**config.mk**
```make
export PLATFORM = ihp-sg13g2
export DESIGN_NAME = vinst_arb
export DESIGN_NICKNAME = d
export VERILOG_FILES = /design/src/rtl/proj_pkgs.sv /design/src/rtl/vinst_arb_rr_pick.sv /design/src/rtl/vinst_arb.sv
export SDC_FILE = /design/constraint.sdc
export NUM_CORES = 1
export LEC_CHECK = 0
export BUFFER_PORTS_ARGS = -buffer_cell sg13g2_buf_2
export CAP_MARGIN = 20
export CELL_PAD_IN_SITES_DETAIL_PLACEMENT = 1
export CELL_PAD_IN_SITES_GLOBAL_PLACEMENT = 2
export CORE_MARGIN = 17
export CORE_UTILIZATION = 43
export DETAILED_ROUTE_END_ITERATION = 10
export PLACE_DENSITY = 0.84
export SLEW_MARGIN = 20
export SYNTH_ARGS = -nofsm -noshare
export SYNTH_HDL_FRONTEND = slang
export SYNTH_SLANG_ARGS = --single-unit
```
**constraint.sdc**
```tcl
create_clock -name clk -period 1.5 [get_ports clk]
set_input_delay 0.075 -clock clk [delete_from_list [all_inputs] [get_ports clk]]
set_output_delay 0.075 -clock clk [all_outputs]
set_load 0.01 [all_outputs]
```
**src/rtl/proj_pkgs.sv**
```systemverilog
// Shared types for the systolic-array instruction path.
// Opcodes, instruction bundle and arbiter defaults.
package proj_pkgs;

  localparam int LAP_ARB_NREQ  = 2;
  localparam int LAP_ARB_DEPTH = 4;

  typedef enum logic [3:0] {
    OP_NOP   = 4'd0,
    OP_LOAD  = 4'd1,
    OP_MAC   = 4'd2,
    OP_STORE = 4'd3,
    OP_SYNC  = 4'd4
  } opcd_t;

  typedef struct packed {
    opcd_t       opcd;
    logic [11:0] addr;
    logic [7:0]  len;
  } sa_inst_t;

endpackage

```
**src/rtl/vinst_arb_rr_pick.sv**
```systemverilog
// Round-robin picker: first valid at or after ptr.
// Purely combinational, one-hot grant plus index.
module rr_pick #(
  parameter int N  = 2,
  parameter int IW = $clog2(N)
) (
  input  logic [N-1:0]  valid,
  input  logic [IW-1:0] ptr,
  output logic [N-1:0]  grant,
  output logic [IW-1:0] index
);

  logic found;
  int   j;

  // scan N slots starting at ptr, wrapping mod N
  always_comb begin
    grant = '0;
    index = '0;
    found = 1'b0;
    j     = 0;
    for (int k = 0; k < N; k++) begin
      j = int'(ptr) + k;
      if (j >= N) j = j - N;
      if (!found && valid[j]) begin
        found    = 1'b1;
        grant[j] = 1'b1;
        index    = IW'(j);
      end
    end
  end

endmodule

```
**src/rtl/vinst_arb.sv**
```systemverilog
// Instruction arbiter: round-robin grant into an
// issue queue that feeds the array controller.
module vinst_arb
  import proj_pkgs::*;
#(
  parameter int NREQ  = LAP_ARB_NREQ,
  parameter int DEPTH = LAP_ARB_DEPTH
) (
  input  logic                    clk,
  input  logic                    reset,
  input  sa_inst_t                req_inst [NREQ],
  input  logic [NREQ-1:0]         req_valid,
  output logic [NREQ-1:0]         req_ready,
  output sa_inst_t                inst,
  output logic                    iavail,
  input  logic                    ird,
  input  logic                    next,
  output logic [$clog2(NREQ)-1:0] grant_id,
  output logic                    busy,
  output logic                    ird_err
);

  localparam int AW = $clog2(DEPTH);
  localparam int CW = AW + 1;
  localparam int IW = $clog2(NREQ);

  logic [CW-1:0] count;
  logic [CW-1:0] inflight;
  logic [AW-1:0] wr_ptr;
  logic [AW-1:0] rd_ptr;
  logic [IW-1:0] rr_ptr;
  logic [IW-1:0] gidx;
  logic [NREQ-1:0] grant;
  logic          space;
  logic          push;
  logic          pop;

  sa_inst_t      mem_inst [DEPTH];
  logic [IW-1:0] mem_id   [DEPTH];

  rr_pick #(.N(NREQ), .IW(IW)) u_pick (
    .valid (req_valid),
    .ptr   (rr_ptr),
    .grant (grant),
    .index (gidx)
  );

  // ready looks only at registered count, so a
  // same-cycle pop never opens a slot when full
  assign space     = count < CW'(DEPTH);
  assign req_ready = (reset && space) ? grant : '0;
  assign push      = |(req_valid & req_ready);
  assign pop       = ird && (count != '0);

  // queue pointers, occupancy and round-robin pointer
  always_ff @(posedge clk or negedge reset) begin
    if (!reset) begin
      count  <= '0;
      wr_ptr <= '0;
      rd_ptr <= '0;
      rr_ptr <= '0;
    end else begin
      if (push) begin
        wr_ptr <= wr_ptr + 1'b1;
        rr_ptr <= (gidx == IW'(NREQ - 1)) ?
                  '0 : gidx + 1'b1;
      end
      if (pop) rd_ptr <= rd_ptr + 1'b1;
      unique case ({push, pop})
        2'b10:   count <= count + 1'b1;
        2'b01:   count <= count - 1'b1;
        default: count <= count;
      endcase
    end
  end

  // entry storage; cleared so the head is a nop after reset
  always_ff @(posedge clk or negedge reset) begin
    if (!reset) begin
      for (int i = 0; i < DEPTH; i++) begin
        mem_inst[i] <= '0;
        mem_id[i]   <= '0;
      end
    end else if (push) begin
      mem_inst[wr_ptr] <= req_inst[gidx];
      mem_id[wr_ptr]   <= gidx;
    end
  end

  // instructions popped but not yet retired by next
  always_ff @(posedge clk or negedge reset) begin
    if (!reset) begin
      inflight <= '0;
    end else begin
      unique case ({pop, next})
        2'b10: if (inflight != '1)
                 inflight <= inflight + 1'b1;
        2'b01: if (inflight != '0)
                 inflight <= inflight - 1'b1;
        default: inflight <= inflight;
      endcase
    end
  end

  // sticky flag for a pop strobe on an empty queue
  always_ff @(posedge clk or negedge reset) begin
    if (!reset)
      ird_err <= 1'b0;
    else if (ird && (count == '0))
      ird_err <= 1'b1;
  end

  assign iavail   = (count != '0);
  assign busy     = iavail | (inflight != '0);
  assign inst     = mem_inst[rd_ptr];
  assign grant_id = mem_id[rd_ptr];

endmodule

```
# Word level (Yosys, flattened, before mapping)
# Cells that the tools add are included.
totals:
  reg_bits: 112
  elab_cells: 109
classes:
  n_addsub: 10
  order_cmp: 11
  n_eq_ne: 7
  mux: 38
  n_bitwise: 6
  reduce_logical: 15
ops:
  columns: ["op", "n"]
  rows:
  - ["2-to-1 mux 24 bit", 6]
  - ["bitwise mux 96 bit", 1]
  - [">= comparator 32 x 1 -> 1 bit (second input constant)", 2]
  - ["< comparator 32 x 3 -> 1 bit (second input constant)", 2]
  - ["2-to-1 mux 32 bit", 2]
  - ["binary-select mux 24 bit (select 2 bit)", 1]
  - ["demux 24 bit (select 2 bit)", 1]
  - [">= comparator 32 x 3 -> 1 bit (second input constant)", 1]
  - ["subtractor 32 x 3 -> 32 bit (second input constant)", 1]
  - ["2-to-1 mux 1 bit", 15]
  - ["one-hot mux 3 bit (2 select lines)", 2]
  - ["logical AND 1 bit", 7]
  - ["adder 3 x 1 -> 3 bit (second input constant)", 2]
  - [">= comparator 3 bit (second input constant)", 2]
  - ["2-to-1 mux 2 bit", 3]
  - ["2-to-1 mux 3 bit", 2]
  - ["NOT 2 -> 3 bit", 2]
  - ["nonzero test 3 bit", 2]
  - ["subtractor 3 x 1 -> 3 bit (second input constant)", 2]
  - ["adder 2 x 1 -> 2 bit (second input constant)", 2]
  - ["bitwise mux 4 bit", 1]
  - ["equality test 2 x 1 -> 1 bit (second input constant)", 2]
  - ["equality test 2 bit (second input constant)", 2]
  - ["inequality test 2 bit (second input constant)", 2]
  - ["20 further kinds", 22]

# Depth between registers and ports, before layout
# Gate-level depths: netlist of the first run.
depth:
  ltp_word: 14
  mapped_depth: 7

# Hierarchy
# A second synthesis of the first run with hierarchy kept.
unflattened:
  cells_unflattened: 352
  hier_area_um2: 9997.3
modules_own_cells:
  columns: ["mod", "n_inst", "cells_per_inst", "area_each_um2", "seq_area_each_um2"]
  rows:
  - ["vinst_arb", 1, 347, 9957.4, 5486.7]
  - ["rr_pick", 1, 5, 39.9, 0.0]

# Least setup slack after synthesis of the first run
# No wires, ideal clock.
synth_timing:
  path_kind: "flip-flop to flip-flop"
  from: "reg count[2]"
  to: "reg mem_inst[51] (netlist name)"
  arrival_ns: 0.913
  required_time_ns: 1.378
  setup_slack_ns: 0.465
  path_stages_with_launch: 7
  n_path_buf: 3
  synth_period_minus_slack_ns: 1.035
  path_cell_list: "dfrbpq_1 > buf_16 > nand2b_2 > nor4_2 > buf_8 > buf_16 > mux2_1"
synth_between:
  elab_chain_cells: 5
synth_lines:
  columns: ["element", "line_no", "rtl"]
  rows:
  - ["start, declared", "vinst_arb.sv:27", "logic [CW-1:0] count;"]
  - ["start signal, assigned", "vinst_arb.sv:70", "2'b10: count <= count + 1'b1;"]
  - ["start signal, assigned", "vinst_arb.sv:71", "2'b01: count <= count - 1'b1;"]
  - ["start signal, assigned", "vinst_arb.sv:72", "default: count <= count;"]
  - ["< comparator 3 bit", "vinst_arb.sv:50", "assign space = count < CW'(DEPTH);"]
  - ["logical AND 1 bit", "vinst_arb.sv:51", "assign req_ready = (reset && space) ? grant : '0;"]
  - ["2-to-1 mux 2 bit", "vinst_arb.sv:51", null]
  - ["AND 2 bit", "vinst_arb.sv:52", "assign push = |(req_valid & req_ready);"]
  - ["OR reduction 2 bit", "vinst_arb.sv:52", null]
  - ["end signal, assigned by index", "vinst_arb.sv:85", "mem_inst[wr_ptr] <= req_inst[gidx];"]
  - ["end, declared", "vinst_arb.sv:38", "sa_inst_t mem_inst [DEPTH];"]
# No other way between the ends.
# A chain may end at the register's enable or synchronous reset.

# Final worst setup path of the first run
layout_timing:
  from: "reg rd_ptr[0]"
  to: "out grant_id"
layout_between:
  elab_chain_cells: 4
layout_lines:
  columns: ["element", "line_no", "rtl"]
  rows:
  - ["start, declared", "vinst_arb.sv:30", "logic [AW-1:0] rd_ptr;"]
  - ["start signal, assigned", "vinst_arb.sv:68", "if (pop) rd_ptr <= rd_ptr + 1'b1;"]
  - ["NOT 2 -> 3 bit (not written as such)", "vinst_arb.sv:116", "assign grant_id = mem_id[rd_ptr];"]
  - ["binary-select mux 1 bit (select 2 bit)", "vinst_arb.sv:116", null]
  - ["2-to-1 mux 1 bit (not written as such) (2 in series)", "vinst_arb.sv:116", null]
  - ["end, declared", "vinst_arb.sv:18", "output logic [$clog2(NREQ)-1:0] grant_id,"]
# No other way between the ends. The select of a mux whose other input is x is not followed.

==> metrics.md, run 1 <==
| Metric | Value |
|---|---|
| Outcome | `complete, but fails checks` |
| Failing checks | `max-fanout violations` |
| Die Area | `0.0347 mm^2` |
| RSZ-0062 raised after global routing | `no` |
| Mapped Nets | `411` |
| Maxcap violations | `0` |
| Worst-case clock buffer depth | `2` |
| Worst skew pair latency | `0.30 ns` |
| Post-CTS setup buffer count | `0` |
| Pin count of the biggest net entering global routing | `17` |
| DRT Wirelength | `17.8 mm` |
| Multi-input gate area | `0.00386 mm^2` |
| Fin worst setup slack | `0.157 ns` |
| Number of max-slew violations in the final report | `0` |
| Worst Path Buf+Inv | `2` |
| Clock skew | `0.00400 ns` |
| Pre-CTS WS | `0.188 ns` |
| Pins over their fanout limit | `1` |
| Most common cell after layout, fill and taps aside | `dfrbpq_1` |
| Via count | `3272` |
| Final instance area | `0.0113 mm^2` |
| Final Hold Violating Endpoints | `0` |
| Ports | `84` |
| Hold Crit Class | `primary input to flop` |
| Rel. slew slack | `85.9%` |
| Synthesized area | `0.00997 mm^2` |
| Worst-path cell chain | `buf_1 > mux4_1 > buf_2` |
| Crit-path max FO | `6` |
| Die W | `186 um` |
| Setup violations, final | `0` |
| Placed Area | `0.0106 mm^2` |
| Sequential cell area | `0.00549 mm^2` |
| Final net count | `543` |
| Crit path capture type | `output pin` |
| Clock-pin slew on the worst setup and hold paths | `0.03 ns` |
| Post-Place Cells | `469` |
| CTS Sinks | `112` |
| Final TNS setup | `0 ns` |
| DP HPWL | `13.3 mm` |
| Initial antenna violation count | `0` |
| Most frequent cells in the layout | `112 x dfrbpq_1, 97 x mux2_1, 95 x buf_2, 39 x buf_1, 25 x mux4_1` |
| DRC viols | `0` |
| Reg2reg setup slack | `0.17 ns` |
| Synth Area per Inst | `27.9 um^2` |
| Worst EP required | `1.42 ns` |
| Core area | `0.0224 mm^2` |
| Ys Warns | `1` |
| Share of layout cells above drive strength 1 | `29.6%` |
| I/O Buffers | `83` |
| CTS tree | `done` |
| Starting Density | `44.6%` |
| GRT Util Overall | `7.05%` |
| CP Class | `flop to output pin` |
| Slowest CP cell | `mux4_1` |
| Delay-heaviest family, CP | `buffers and inverters` |
| ANT cells | `0` |
| Total power | `0.0124 W` |
| Fmax | `0.745 GHz` |
| Routed Antenna Nets | `0` |
| Slowest stage delay, CP | `0.32 ns` |
| Initial DRC count | `137` |
| Wire per inst | `36.5 um` |
| Cell area power density | `1100 mW/mm^2` |
| TritonRoute pass-1 iters | `6` |
| Post-Syn Instances | `357` |
| Post-synthesis register bit count | `112` |
| Sequential element share of the synthesized area | `55.0%` |
| Slew @ Worst Pin | `0.355 ns` |
| Vias in the first global route | `3858` |
| Inserted Clock Buffers | `17` |
| Leakage | `736 nW` |
| Total grt overflow | `0` |
| Post-synthesis cell type count | `32` |
| Placer Congestion | `0.484` |
| N_taps | `0` |
| Cell Count, Final, Fillers Out | `487` |
| Die Ht | `186 um` |
| First-pass GRT wire length | `27.8 mm` |
| CP startpoint kind | `flop` |
| Rows | `39` |
| WP data arrival | `1.27 ns` |
| Final period util | `89.5%` |
| Root Driver | `buf_8` |
| Vias per inst | `6.72` |
| Filler cell count | `1313` |
| H-tree depth | `4` |
| Worst vdd ir | `8770 uV` |
| Min cycle time layout | `1.34 ns` |
| Area grow syn2layout | `13.8%` |
[report_power, final]
| group | internal [W] | total, W | switching (W) |
|---|---|---|---|
| Sequential | 0.00603 | 0.00663 | 0.000593 |
| Combinational | 0.00212 | 0.00340 | 0.00128 |
| Clock | 0.00160 | 0.00242 | 0.000821 |
[cell usage after synthesis]
library cell	number	area (um^2)
buf_8	10	236
nand4_1	2	21.8
a22oi_1	2	21.7
a21o_1	2	25.4
buf_1	3	21.8
nand3_1	3	27.2
and4_1	1	14.5
a21oi_1	5	45.4
nand2b_2	1	14.5
nor3_2	1	16.3
nand2_1	5	36.3
nor3_1	4	36.3
nor4_2	2	43.5
inv_2	1	7.26
o21ai_1	12	109
buf_4	4	58.1
mux2_1	97	1760
nor2b_1	3	27.2
inv_1	11	59.9
mux2_2	24	479
or2_1	1	9.07
nor2_1	5	36.3
and2_1	1	9.07
mux4_1	25	953
or4_1	1	14.5
nor2b_2	1	12.7
a221oi_1	2	29.0
xnor2_1	6	87.1
buf_2	2	18.1
buf_16	5	227
dfrbpq_1	112	5490
nand2b_1	3	27.2
[cell type report]
type                       count  area share (%)
clock buffer                  17            6.60
inverter                      12           0.592
multi-input combinational    209            34.0
sequential                   112            48.3
timing repair buffer         137            10.5
[cell families after synthesis]
kind of cell    count (synthesis)  share of synthesized area, %
simple gates                   34                          3.48
compound gates                 23                          2.31
flops                         112                          55.0
buf+inv                        36                          6.30
mux                           146                          32.0
xor+xnor                        6                         0.874
[worst paths after layout]
| path | start | endpoint | cells past startpoint |
|---|---|---|---|
| worst min-delay path | req_valid[1] | rr_ptr$_DFFE_PN0P_ | 3 |
| worst min register to register | ird_err$_DFFE_PN0P_ | ird_err$_DFFE_PN0P_ | 1 |
| worst max-delay path | rd_ptr[0]$_DFFE_PN0P_ | grant_id | 3 |
| worst max register to register | count[2]$_DFFE_PN0P_ | mem_inst[87]$_DFFE_PN0P_ | 4 |
| max in group asynchronous | reset | mem_inst[39]$_DFFE_PN0P_ | 5 |
| min in group asynchronous | reset | mem_inst[32]$_DFFE_PN0P_ | 2 |
[routing by layer]
layer / routed length, um / track usage [%] / up-vias / part of all wire, %
Metal5: 0 / 0 / - / 0
Metal4: 111 / 0.0646 / 0 / 0.62
Metal3: 7660 / 10.9 / 24 / 43
Metal2: 10000 / 18.0 / 1548 / 56
Metal1: - / - / 1700 / -
[flip-flops by register name, indices dropped and copies added, names as in the netlist]
register  count
rd_ptr        2
wr_ptr        2
mem_inst     96
inflight      3
mem_id        4
rr_ptr        1
count         3
ird_err       1
[stage by stage]
| step | utilization [%] | hold WS (ns) |
|---|---|---|
| 2_1_floorplan | - | 0.172 |
| 3_3_place_gp | 47.3 | 0.271 |
| 3_5_place_dp | 47.3 | 0.286 |
| 4_1_cts | 50.7 | 0.0397 |
| 5_1_grt | 50.8 | 0.0672 |
| 6_report | 50.8 | 0.0550 |
[what timing repair did]
item | CTS | global route
endpoints found under the setup margin | 0 | 7
resized for setup | 0 | 1
hold buffers | 1 | 0
endpoints found under the hold margin | 1 | 0
[worst register-to-register path: cells and delay by family, from the launching register on]
family,cells,stage delay [ns]
flops,1,0.23
simple gates,2,0.52
buf+inv,1,0.25
mux,1,0.22
Power figures use the tool's default switching activity.
==> inputs of run 2 (changes only) <==
--- a/config.mk
+++ b/config.mk
@@ -5,12 +5,13 @@
 export SDC_FILE = /design/constraint.sdc
 export NUM_CORES = 1
 export LEC_CHECK = 0
+export ABC_AREA = 1
 export BUFFER_PORTS_ARGS = -buffer_cell sg13g2_buf_2
 export CAP_MARGIN = 20
 export CELL_PAD_IN_SITES_DETAIL_PLACEMENT = 1
 export CELL_PAD_IN_SITES_GLOBAL_PLACEMENT = 2
 export CORE_MARGIN = 17
-export CORE_UTILIZATION = 43
+export CORE_UTILIZATION = 38
 export DETAILED_ROUTE_END_ITERATION = 10
 export PLACE_DENSITY = 0.84
 export SLEW_MARGIN = 20
==> constraint.sdc (replaced) <==
create_clock -name clk -period 1.3 [get_ports clk]
set_input_delay 0.065 -clock clk [delete_from_list [all_inputs] [get_ports clk]]
set_output_delay 0.065 -clock clk [all_outputs]
set_load 0.01 [all_outputs]
==> run 2 against run 1 <==
Effect of this change: the run still ends with max-fanout violations unresolved; final cell count grew 68%; sequential share of layout area shrank 3.6 points; non-clock buffer count grew 35; hold slack gained 0.028 ns; via count grew 46%; critical endpoint is now mem_inst[54]$_DFFE_PN0P_; setup slack lost 0.11 ns; first-iteration DRC count grew 29%; sequential cell count is the same; synthesized cell count grew 88%.
==> metrics.md, run 2 <==
| Metric | Value |
|---|---|
| Outcome | `complete, but fails checks` |
| Failing checks | `max-fanout violations` |
| Worst-case clock buffer depth | `2 (unchanged)` |
| Top Registers | `mem_inst: 96 flops, mem_id: 4 flops` |
| Metal3 Wirelength | `10.1 mm (+32%)` |
| Ys Warns | `1 (unchanged)` |
| Die Ht | `201 um (+8.2%)` |
| Initial antenna violation count | `0 (unchanged)` |
| Most common cell after layout, fill and taps aside | `nand2_1` |
| Number of max-slew violations in the final report | `0 (unchanged)` |
| Final Hold Violating Endpoints | `0 (unchanged)` |
| Slew @ Worst Pin | `0.258 ns (-0.0971 ns)` |
| H-tree depth | `4 (unchanged)` |
| Ports | `84 (unchanged)` |
| Wire per inst | `27.3 um (-25%)` |
| Core area | `0.0272 mm^2 (+21%)` |
| Metal4 wire len | `249 um (+120%)` |
| Synthesized area | `0.0107 mm^2 (+6.9%)` |
| Starting Density | `39.3% (-5.3 points)` |
| RSZ-0062 raised after global routing | `yes` |
| Sequential element share of the synthesized area | `51.5% (-3.6 points)` |
| Die Area | `0.0406 mm^2 (+17%)` |
| Top cells by count, synth | `165 x nand2_1, 112 x dfrbpq_1, 109 x inv_1` |
| Post-synthesis register bit count | `112 (unchanged)` |
| First-pass GRT wire length | `34.7 mm (+25%)` |
| Leakage | `926 nW (+26%)` |
| CP startpoint kind | `flop` |
| Sequential cell area | `0.00549 mm^2 (about the same)` |
| Count leader, synth | `nand2_1` |
| GRT Util Overall | `7.43% (+0.38 points)` |
| Multi-input gate area | `0.00372 mm^2 (-3.6%)` |
| DP HPWL | `17.3 mm (+30%)` |
| Worst skew pair latency | `0.30 ns (about the same)` |
| N_taps | `0 (unchanged)` |
| DRT Wirelength | `22.3 mm (+26%)` |
| WP data arrival | `1.41 ns (+0.14 ns)` |
| Rel. slew slack | `89.7% (+3.9 points)` |
| Clock skew | `0.00408 ns (+0.0000768 ns)` |
| Slowest stage delay, CP | `0.20 ns (-0.12 ns)` |
| Vias in the first global route | `5161 (+34%)` |
| Worst-path cell chain | `nor2_2 > nand3_1 > nand2_2 > nand2_2 > nor2_2 > buf_2 > buf_4 > nand2_1 > o21ai_1` |
| Post-Place Cells | `795 (+70%)` |
| Cell Count, Final, Fillers Out | `818 (+68%)` |
| Ranking of synthesized cells by area | `dfrbpq_1 51%, nand2_1 11%, o21ai_1 8.3%` |
| Clock-pin slew on the worst setup and hold paths | `0.03 ns (about the same)` |
| Via count | `4791 (+46%)` |
| Biggest register | `mem_inst` |
| Setup violations, final | `0 (unchanged)` |
| Crit path capture type | `flop` |
| Worst Path Buf+Inv | `2 (unchanged)` |
| CTS tree | `done` |
| Hold Crit Class | `primary input to flop` |
| Post-synth top area share | `51.5% (-3.6 points)` |
| Share of layout cells above drive strength 1 | `19.4% (-10 points)` |
| Total power | `0.0149 W (+19%)` |
| Primary FF master, synth | `dfrbpq_1` |
| Die W | `201 um (+8.2%)` |
| Worst EP required | `1.46 ns (+0.04 ns)` |
| CP Class | `flop to flop` |
| Dominant cell type by area after synthesis | `dfrbpq_1` |
| Filler cell count | `1904 (+45%)` |
| Top routing layer in use | `Metal4` |
| Initial DRC count | `177 (+29%)` |
| Pins over their fanout limit | `1 (unchanged)` |
| Pin count of the biggest net entering global routing | `17 (unchanged)` |
| Delay-heaviest family, CP | `simple AND/OR/NAND/NOR gates` |
| Metal2 WL | `12.0 mm (+20%)` |
| Mapped Nets | `726 (+77%)` |
| Slowest CP cell | `dfrbpq_1` |
| Fmax | `0.801 GHz` |
| Post-synthesis cell type count | `22 (-31%)` |
| Area grow syn2layout | `15.0%` |
| Crit-path max FO | `8 (+2)` |
| Min cycle time layout | `1.25 ns` |
| Inserted Clock Buffers | `17 (unchanged)` |
| Final period util | `96.0%` |
| Maxcap violations | `0 (unchanged)` |
| CTS Sinks | `112 (unchanged)` |
| TritonRoute pass-1 iters | `4 (-2)` |
| Final instance area | `0.0123 mm^2 (+8.0%)` |
| Most frequent cells in the layout | `164 x nand2_1, 110 x dfrbpq_1, 107 x inv_1, 101 x buf_2, 98 x o21ai_1` |
| Worst vdd ir | `34300 uV (+290%)` |
| Largest register FFs | `96 (unchanged)` |
| Total grt overflow | `0 (unchanged)` |
| DRC viols | `0 (unchanged)` |
| Rows | `43 (+10%)` |
| Vias per inst | `5.86 (-13%)` |
| Root Driver | `buf_8` |
| Post-Syn Instances | `672 (+88%)` |
| Routed Antenna Nets | `0 (unchanged)` |
| I/O Buffers | `83 (unchanged)` |
| Placed Area | `0.0113 mm^2 (+6.7%)` |
| ANT cells | `0 (unchanged)` |
| Final net count | `874 (+61%)` |
| Cell area power density | `1210 mW/mm^2 (+10%)` |
| Synth Area per Inst | `15.9 um^2 (-43%)` |
| Placer Congestion | `0.517 (+6.8%)` |
[run 2: cell types whose count changed after synthesis, sizes merged, moves of 3 or more]
cell,before,now
nand2,5,168
inv,12,111
mux2,121,24
o21ai,12,98
a21oi,5,59
mux4,25,0
a22oi,2,25
buf,24,43
nor2,5,14
nor3,5,0
nand2b,4,1
xor2,0,3
[run 2: repair_timing]
item | CTS | global route
gates cloned | 0 | 0
resized for setup | 8 | 31
setup buffers | 0 | 4
endpoints found under the setup margin | 21 | 79
pin swaps | 0 | 2
hold endpoints to repair | 2 | 0
hold buffers | 2 | 0
[run 2: path summary, 6_finish.rpt]
path | slack (ns) | from | cells after the start | end
min reg2reg | 0.28 | ird_err$_DFFE_PN0P_ | 2 | ird_err$_DFFE_PN0P_
max reg2reg | 0.05 | count[2]$_DFFE_PN0P_ | 9 | mem_inst[54]$_DFFE_PN0P_
min in group asynchronous | 0.21 | reset | 2 | mem_inst[75]$_DFFE_PN0P_
min | 0.08 | next | 4 | inflight[1]$_DFFE_PN0P_
max | 0.05 | count[2]$_DFFE_PN0P_ | 9 | mem_inst[54]$_DFFE_PN0P_
max in group asynchronous | 0.52 | reset | 4 | mem_inst[87]$_DFFE_PN0P_
[run 2: through the flow]
stage               worst slack [ns]  util (%)  hold slack, ns  setup TNS (ns)
finish                        0.0514      45.1          0.0829               0
global route                 -0.0280      45.1          0.0934         -0.0992
CTS                          0.00997      44.5          0.0645               0
detailed placement            0.0215      41.6           0.282               0
global placement              0.0266      41.6           0.274               0
floorplan                      0.262         -           0.162               0
[run 2: per-layer routing]
metal | vias up | GRT usage (%)
Metal5 | - | 0
Metal4 | 0 | 0
Metal3 | 33 | 12.1
Metal2 | 2237 | 18.3
Metal1 | 2521 | -
[run 2: area by class of cell]
cell class                 count  share of cell area (%)
inverter                     111                    5.05
multi-input combinational    406                    30.3
clock buffer                  17                    6.11
sequential                   112                    44.8
timing repair buffer         172                    13.7
[run 2: kinds of logic (layout without fill, tap and decap cells)]
family / count (synthesis) / after routing / synth area share, %
AND/OR/NAND/NOR: 191 / 191 / 13.5
AO/OA/AOI/OAI: 182 / 182 / 16.1
buffers and inverters: 154 / 300 / 13.7
flip-flops: 112 / 112 / 51.5
multiplexers: 24 / 24 / 4.09
XOR/XNOR: 9 / 9 / 1.23
[run 2: power by group]
part | internal, W | switching (W)
clock network | 0.00184 | 0.000981
logic | 0.00192 | 0.00249
registers | 0.00702 | 0.000604
[run 2: worst min-delay path, cell delays in order]
cell,delay [ns]
buf_2,0.07
nand2_1,0.06
xor2_1,0.09
a21oi_1,0.07
==> inputs of run 3 (changes only) <==
--- a/config.mk
+++ b/config.mk
@@ -8,12 +8,12 @@
 export ABC_AREA = 1
 export BUFFER_PORTS_ARGS = -buffer_cell sg13g2_buf_2
 export CAP_MARGIN = 20
-export CELL_PAD_IN_SITES_DETAIL_PLACEMENT = 1
-export CELL_PAD_IN_SITES_GLOBAL_PLACEMENT = 2
+export CELL_PAD_IN_SITES_DETAIL_PLACEMENT = 0
+export CELL_PAD_IN_SITES_GLOBAL_PLACEMENT = 1
 export CORE_MARGIN = 17
-export CORE_UTILIZATION = 38
+export CORE_UTILIZATION = 46
 export DETAILED_ROUTE_END_ITERATION = 10
-export PLACE_DENSITY = 0.84
+export PLACE_DENSITY = 0.85
 export SLEW_MARGIN = 20
 export SYNTH_ARGS = -nofsm -noshare
 export SYNTH_HDL_FRONTEND = slang
==> run 3 against run 2 <==
Effect of this change: the flow still finishes with violations (max-fanout violations); die area down 15%; sequential power about the same; register-to-register slack better by 0.04 ns; critical path type is now flop to output pin.
==> metrics.md, run 3 (synthesized netlist as in run 2, its figures left out) <==
| Metric | Value |
|---|---|
| Wire per inst | `24.6 um (-9.7%)` |
| RSZ-0062 raised after global routing | `yes` |
| Sequential cell area | `0.00549 mm^2 (about the same)` |
| CP Class | `flop to output pin` |
| Die Ht | `186 um (-7.6%)` |
| DRT Wirelength | `20.1 mm (-10%)` |
| Routed Antenna Nets | `0 (unchanged)` |
| Top Usage Layer GRT | `Metal2` |
| Sw power | `0.00394 W (-3.2%)` |
| Total power | `0.0147 W (-1.3%)` |
| Multi-input gate area | `0.00372 mm^2 (unchanged)` |
| Switching Share | `26.9% (-0.51 points)` |
| Worst setup path start | `rd_ptr[0]$_DFFE_PN0P_` |
| Cell area power density | `1210 mW/mm^2 (-0.25%)` |
| Pins over their fanout limit | `1 (unchanged)` |
| Most common cell after layout, fill and taps aside | `nand2_1` |
| Clock-pin slew on the worst setup and hold paths | `0.03 ns (about the same)` |
| Die W | `186 um (-7.6%)` |
| Placer Congestion | `0.523 (+1.1%)` |
| Filler cell count | `1236 (-35%)` |
| Crit path capture type | `output pin` |
| Worst-path cell chain | `inv_1 > buf_2 > buf_1 > nand2_1 > a22oi_1 > buf_2` |
| Clock power share | `19.1% (about the same)` |
| GR Layer Usage Metal4 | `0% (unchanged)` |
| DP HPWL | `15.3 mm (-11%)` |
| Worst EP required | `1.24 ns (-0.22 ns)` |
| Hold Crit Class | `primary input to flop` |
| N_taps | `0 (unchanged)` |
| GRT Metal2 Usage | `19.2% (+0.92 points)` |
| Largest register FFs | `96 (unchanged)` |
| Final Hold Violating Endpoints | `0 (unchanged)` |
| Worst-case clock buffer depth | `2 (unchanged)` |
| Most frequent cells in the layout | `164 x nand2_1, 115 x buf_2, 111 x dfrbpq_1, 108 x inv_1, 98 x o21ai_1` |
| Leakage | `718 nW (-22%)` |
| Maxcap violations | `0 (unchanged)` |
| Ports | `84 (unchanged)` |
| Rel. slew slack | `88.8% (-0.88 points)` |
| Hold_ws | `0.0750 ns (-0.00790 ns)` |
| Vias in the first global route | `4972 (-3.7%)` |
| Most used cell, CP | `buf_2` |
| Via count | `4869 (+1.6%)` |
| Top Registers | `mem_inst: 96 flops, mem_id: 4 flops` |
| Worst vdd ir | `15300 uV (-55%)` |
| Inserted Clock Buffers | `17 (unchanged)` |
| Worst skew pair latency | `0.31 ns (about the same)` |
| Slowest CP cell | `dfrbpq_1` |
| Min cycle time layout | `1.23 ns (-0.0175 ns)` |
| Pin count of the biggest net entering global routing | `17 (unchanged)` |
| First-pass GRT wire length | `31.7 mm (-8.5%)` |
| GR Metal3 Demand/Resource | `13.1% (+1.1 points)` |
| Final net count | `871 (-0.34%)` |
| CTS tree | `done` |
| TritonRoute pass-1 iters | `4 (unchanged)` |
| CTS Sinks | `112 (unchanged)` |
| Crit-path max FO | `6 (-2)` |
| Rows | `39 (-9.3%)` |
| Slew @ Worst Pin | `0.280 ns (+0.0222 ns)` |
| Slowest stage delay, CP | `0.18 ns (-0.02 ns)` |
| Internal power | `0.0107 W (-0.62%)` |
| Biggest register | `mem_inst` |
| Vias per inst | `5.97 (+2.0%)` |
| Total grt overflow | `0 (unchanged)` |
| Share of layout cells above drive strength 1 | `19.5% (+0.072 points)` |
| Starting Density | `47.7% (+8.4 points)` |
| Initial DRC count | `218 (+23%)` |
| Outcome | `complete, but fails checks` |
| CP startpoint kind | `flop` |
| Final period util | `94.7% (-1.3 points)` |
| Initial antenna violation count | `0 (unchanged)` |
| WP data arrival | `1.17 ns (-0.24 ns)` |
| H-tree depth | `4 (unchanged)` |
| Root Driver | `buf_8` |
| Clock skew | `0.0202 ns (+0.0161 ns)` |
| ANT cells | `0 (unchanged)` |
| Number of max-slew violations in the final report | `0 (unchanged)` |
| Hold Path Origin | `req_inst[44]` |
| I/O Buffers | `83 (unchanged)` |
| Final TNS setup | `0 ns (unchanged)` |
| Reg power frac | `51.9% (+0.6 points)` |
| Die Area | `0.0347 mm^2 (-15%)` |
| Setup violations, final | `0 (unchanged)` |
| Worst R2R Start | `rr_ptr$_DFFE_PN0P_` |
| DRC viols | `0 (unchanged)` |
| Failing checks | `max-fanout violations` |
| GRT Util Overall | `7.93% (+0.50 points)` |
| Core area | `0.0224 mm^2 (-18%)` |
| Area grow syn2layout | `13.8%` |
| Fmax | `0.812 GHz (+1.4%)` |
| Combinational share of power | `29.0% (-0.6 points)` |
run 3: cell count changes in the layout (fill, tap and decap cells not counted), sizes merged:
cell / change
buf: -2
dlygate4sd3: -1
run 3: area by class of cell:
type	count	share of cell area [%]
sequential	112	45.3
multi-input combinational	406	30.7
timing repair buffer	169	12.9
clock buffer	17	6.18
inverter	111	5.03
run 3: worst max-delay path: cells and delay by family (launching register included):
family,cells,cell delay (ns)
AO/OA/AOI/OAI,1,0.13
buffers and inverters,4,0.48
flip-flops,1,0.18
AND/OR/NAND/NOR,1,0.08
run 3: stage by stage:
stage	instances	utilization (%)	instance area, um^2	setup WS [ns]
4_1_cts	810	53.9	12000	0.00265
6_report	815	54.2	12100	0.0688
2_1_floorplan	672	-	10700	0.262
5_1_grt	815	54.2	12100	-0.0170
3_3_place_gp	790	50.3	11200	0.0469
3_5_place_dp	790	50.3	11200	-0.00503
run 3: what timing repair did:
action / in CTS / in global routing
pin swaps: 1 / 6
hold buffers: 1 / 0
endpoints found under the setup margin: 31 / 100
gates resized for setup: 7 / 17
hold endpoints to repair: 1 / 0
setup buffers: 2 / 5
run 3: layer usage:
metal   routed length (um)  up-vias
Metal3                9110       87
Metal2               10500     2263
Metal1                   -     2513
Metal4                 481        6
Metal5                  20        -
run 3: path summary, 6_finish.rpt:
kind                                             to  slack, ns  cells past startpoint
max                                         inst[2]       0.07                      6
min                        mem_inst[68]$_DFFE_PN0P_       0.08                      4
max reg2reg                mem_inst[85]$_DFFE_PN0P_       0.09                      7
min reg2reg                     ird_err$_DFFE_PN0P_       0.29                      2
max in group asynchronous  mem_inst[86]$_DFFE_PN0P_       0.35                      5
min in group asynchronous     rd_ptr[1]$_DFFE_PN0P_       0.19                      2
run 3: power by group through the flow:
stage          Combinational (W)  Clock, W  Sequential (W)
5_1_grt                  0.00477   0.00298         0.00773
3_5_place_dp             0.00416         0         0.00764
6_report                 0.00424   0.00280         0.00761
2_1_floorplan            0.00289         0         0.00745
3_3_place_gp             0.00405         0         0.00760
4_1_cts                  0.00421   0.00284         0.00762
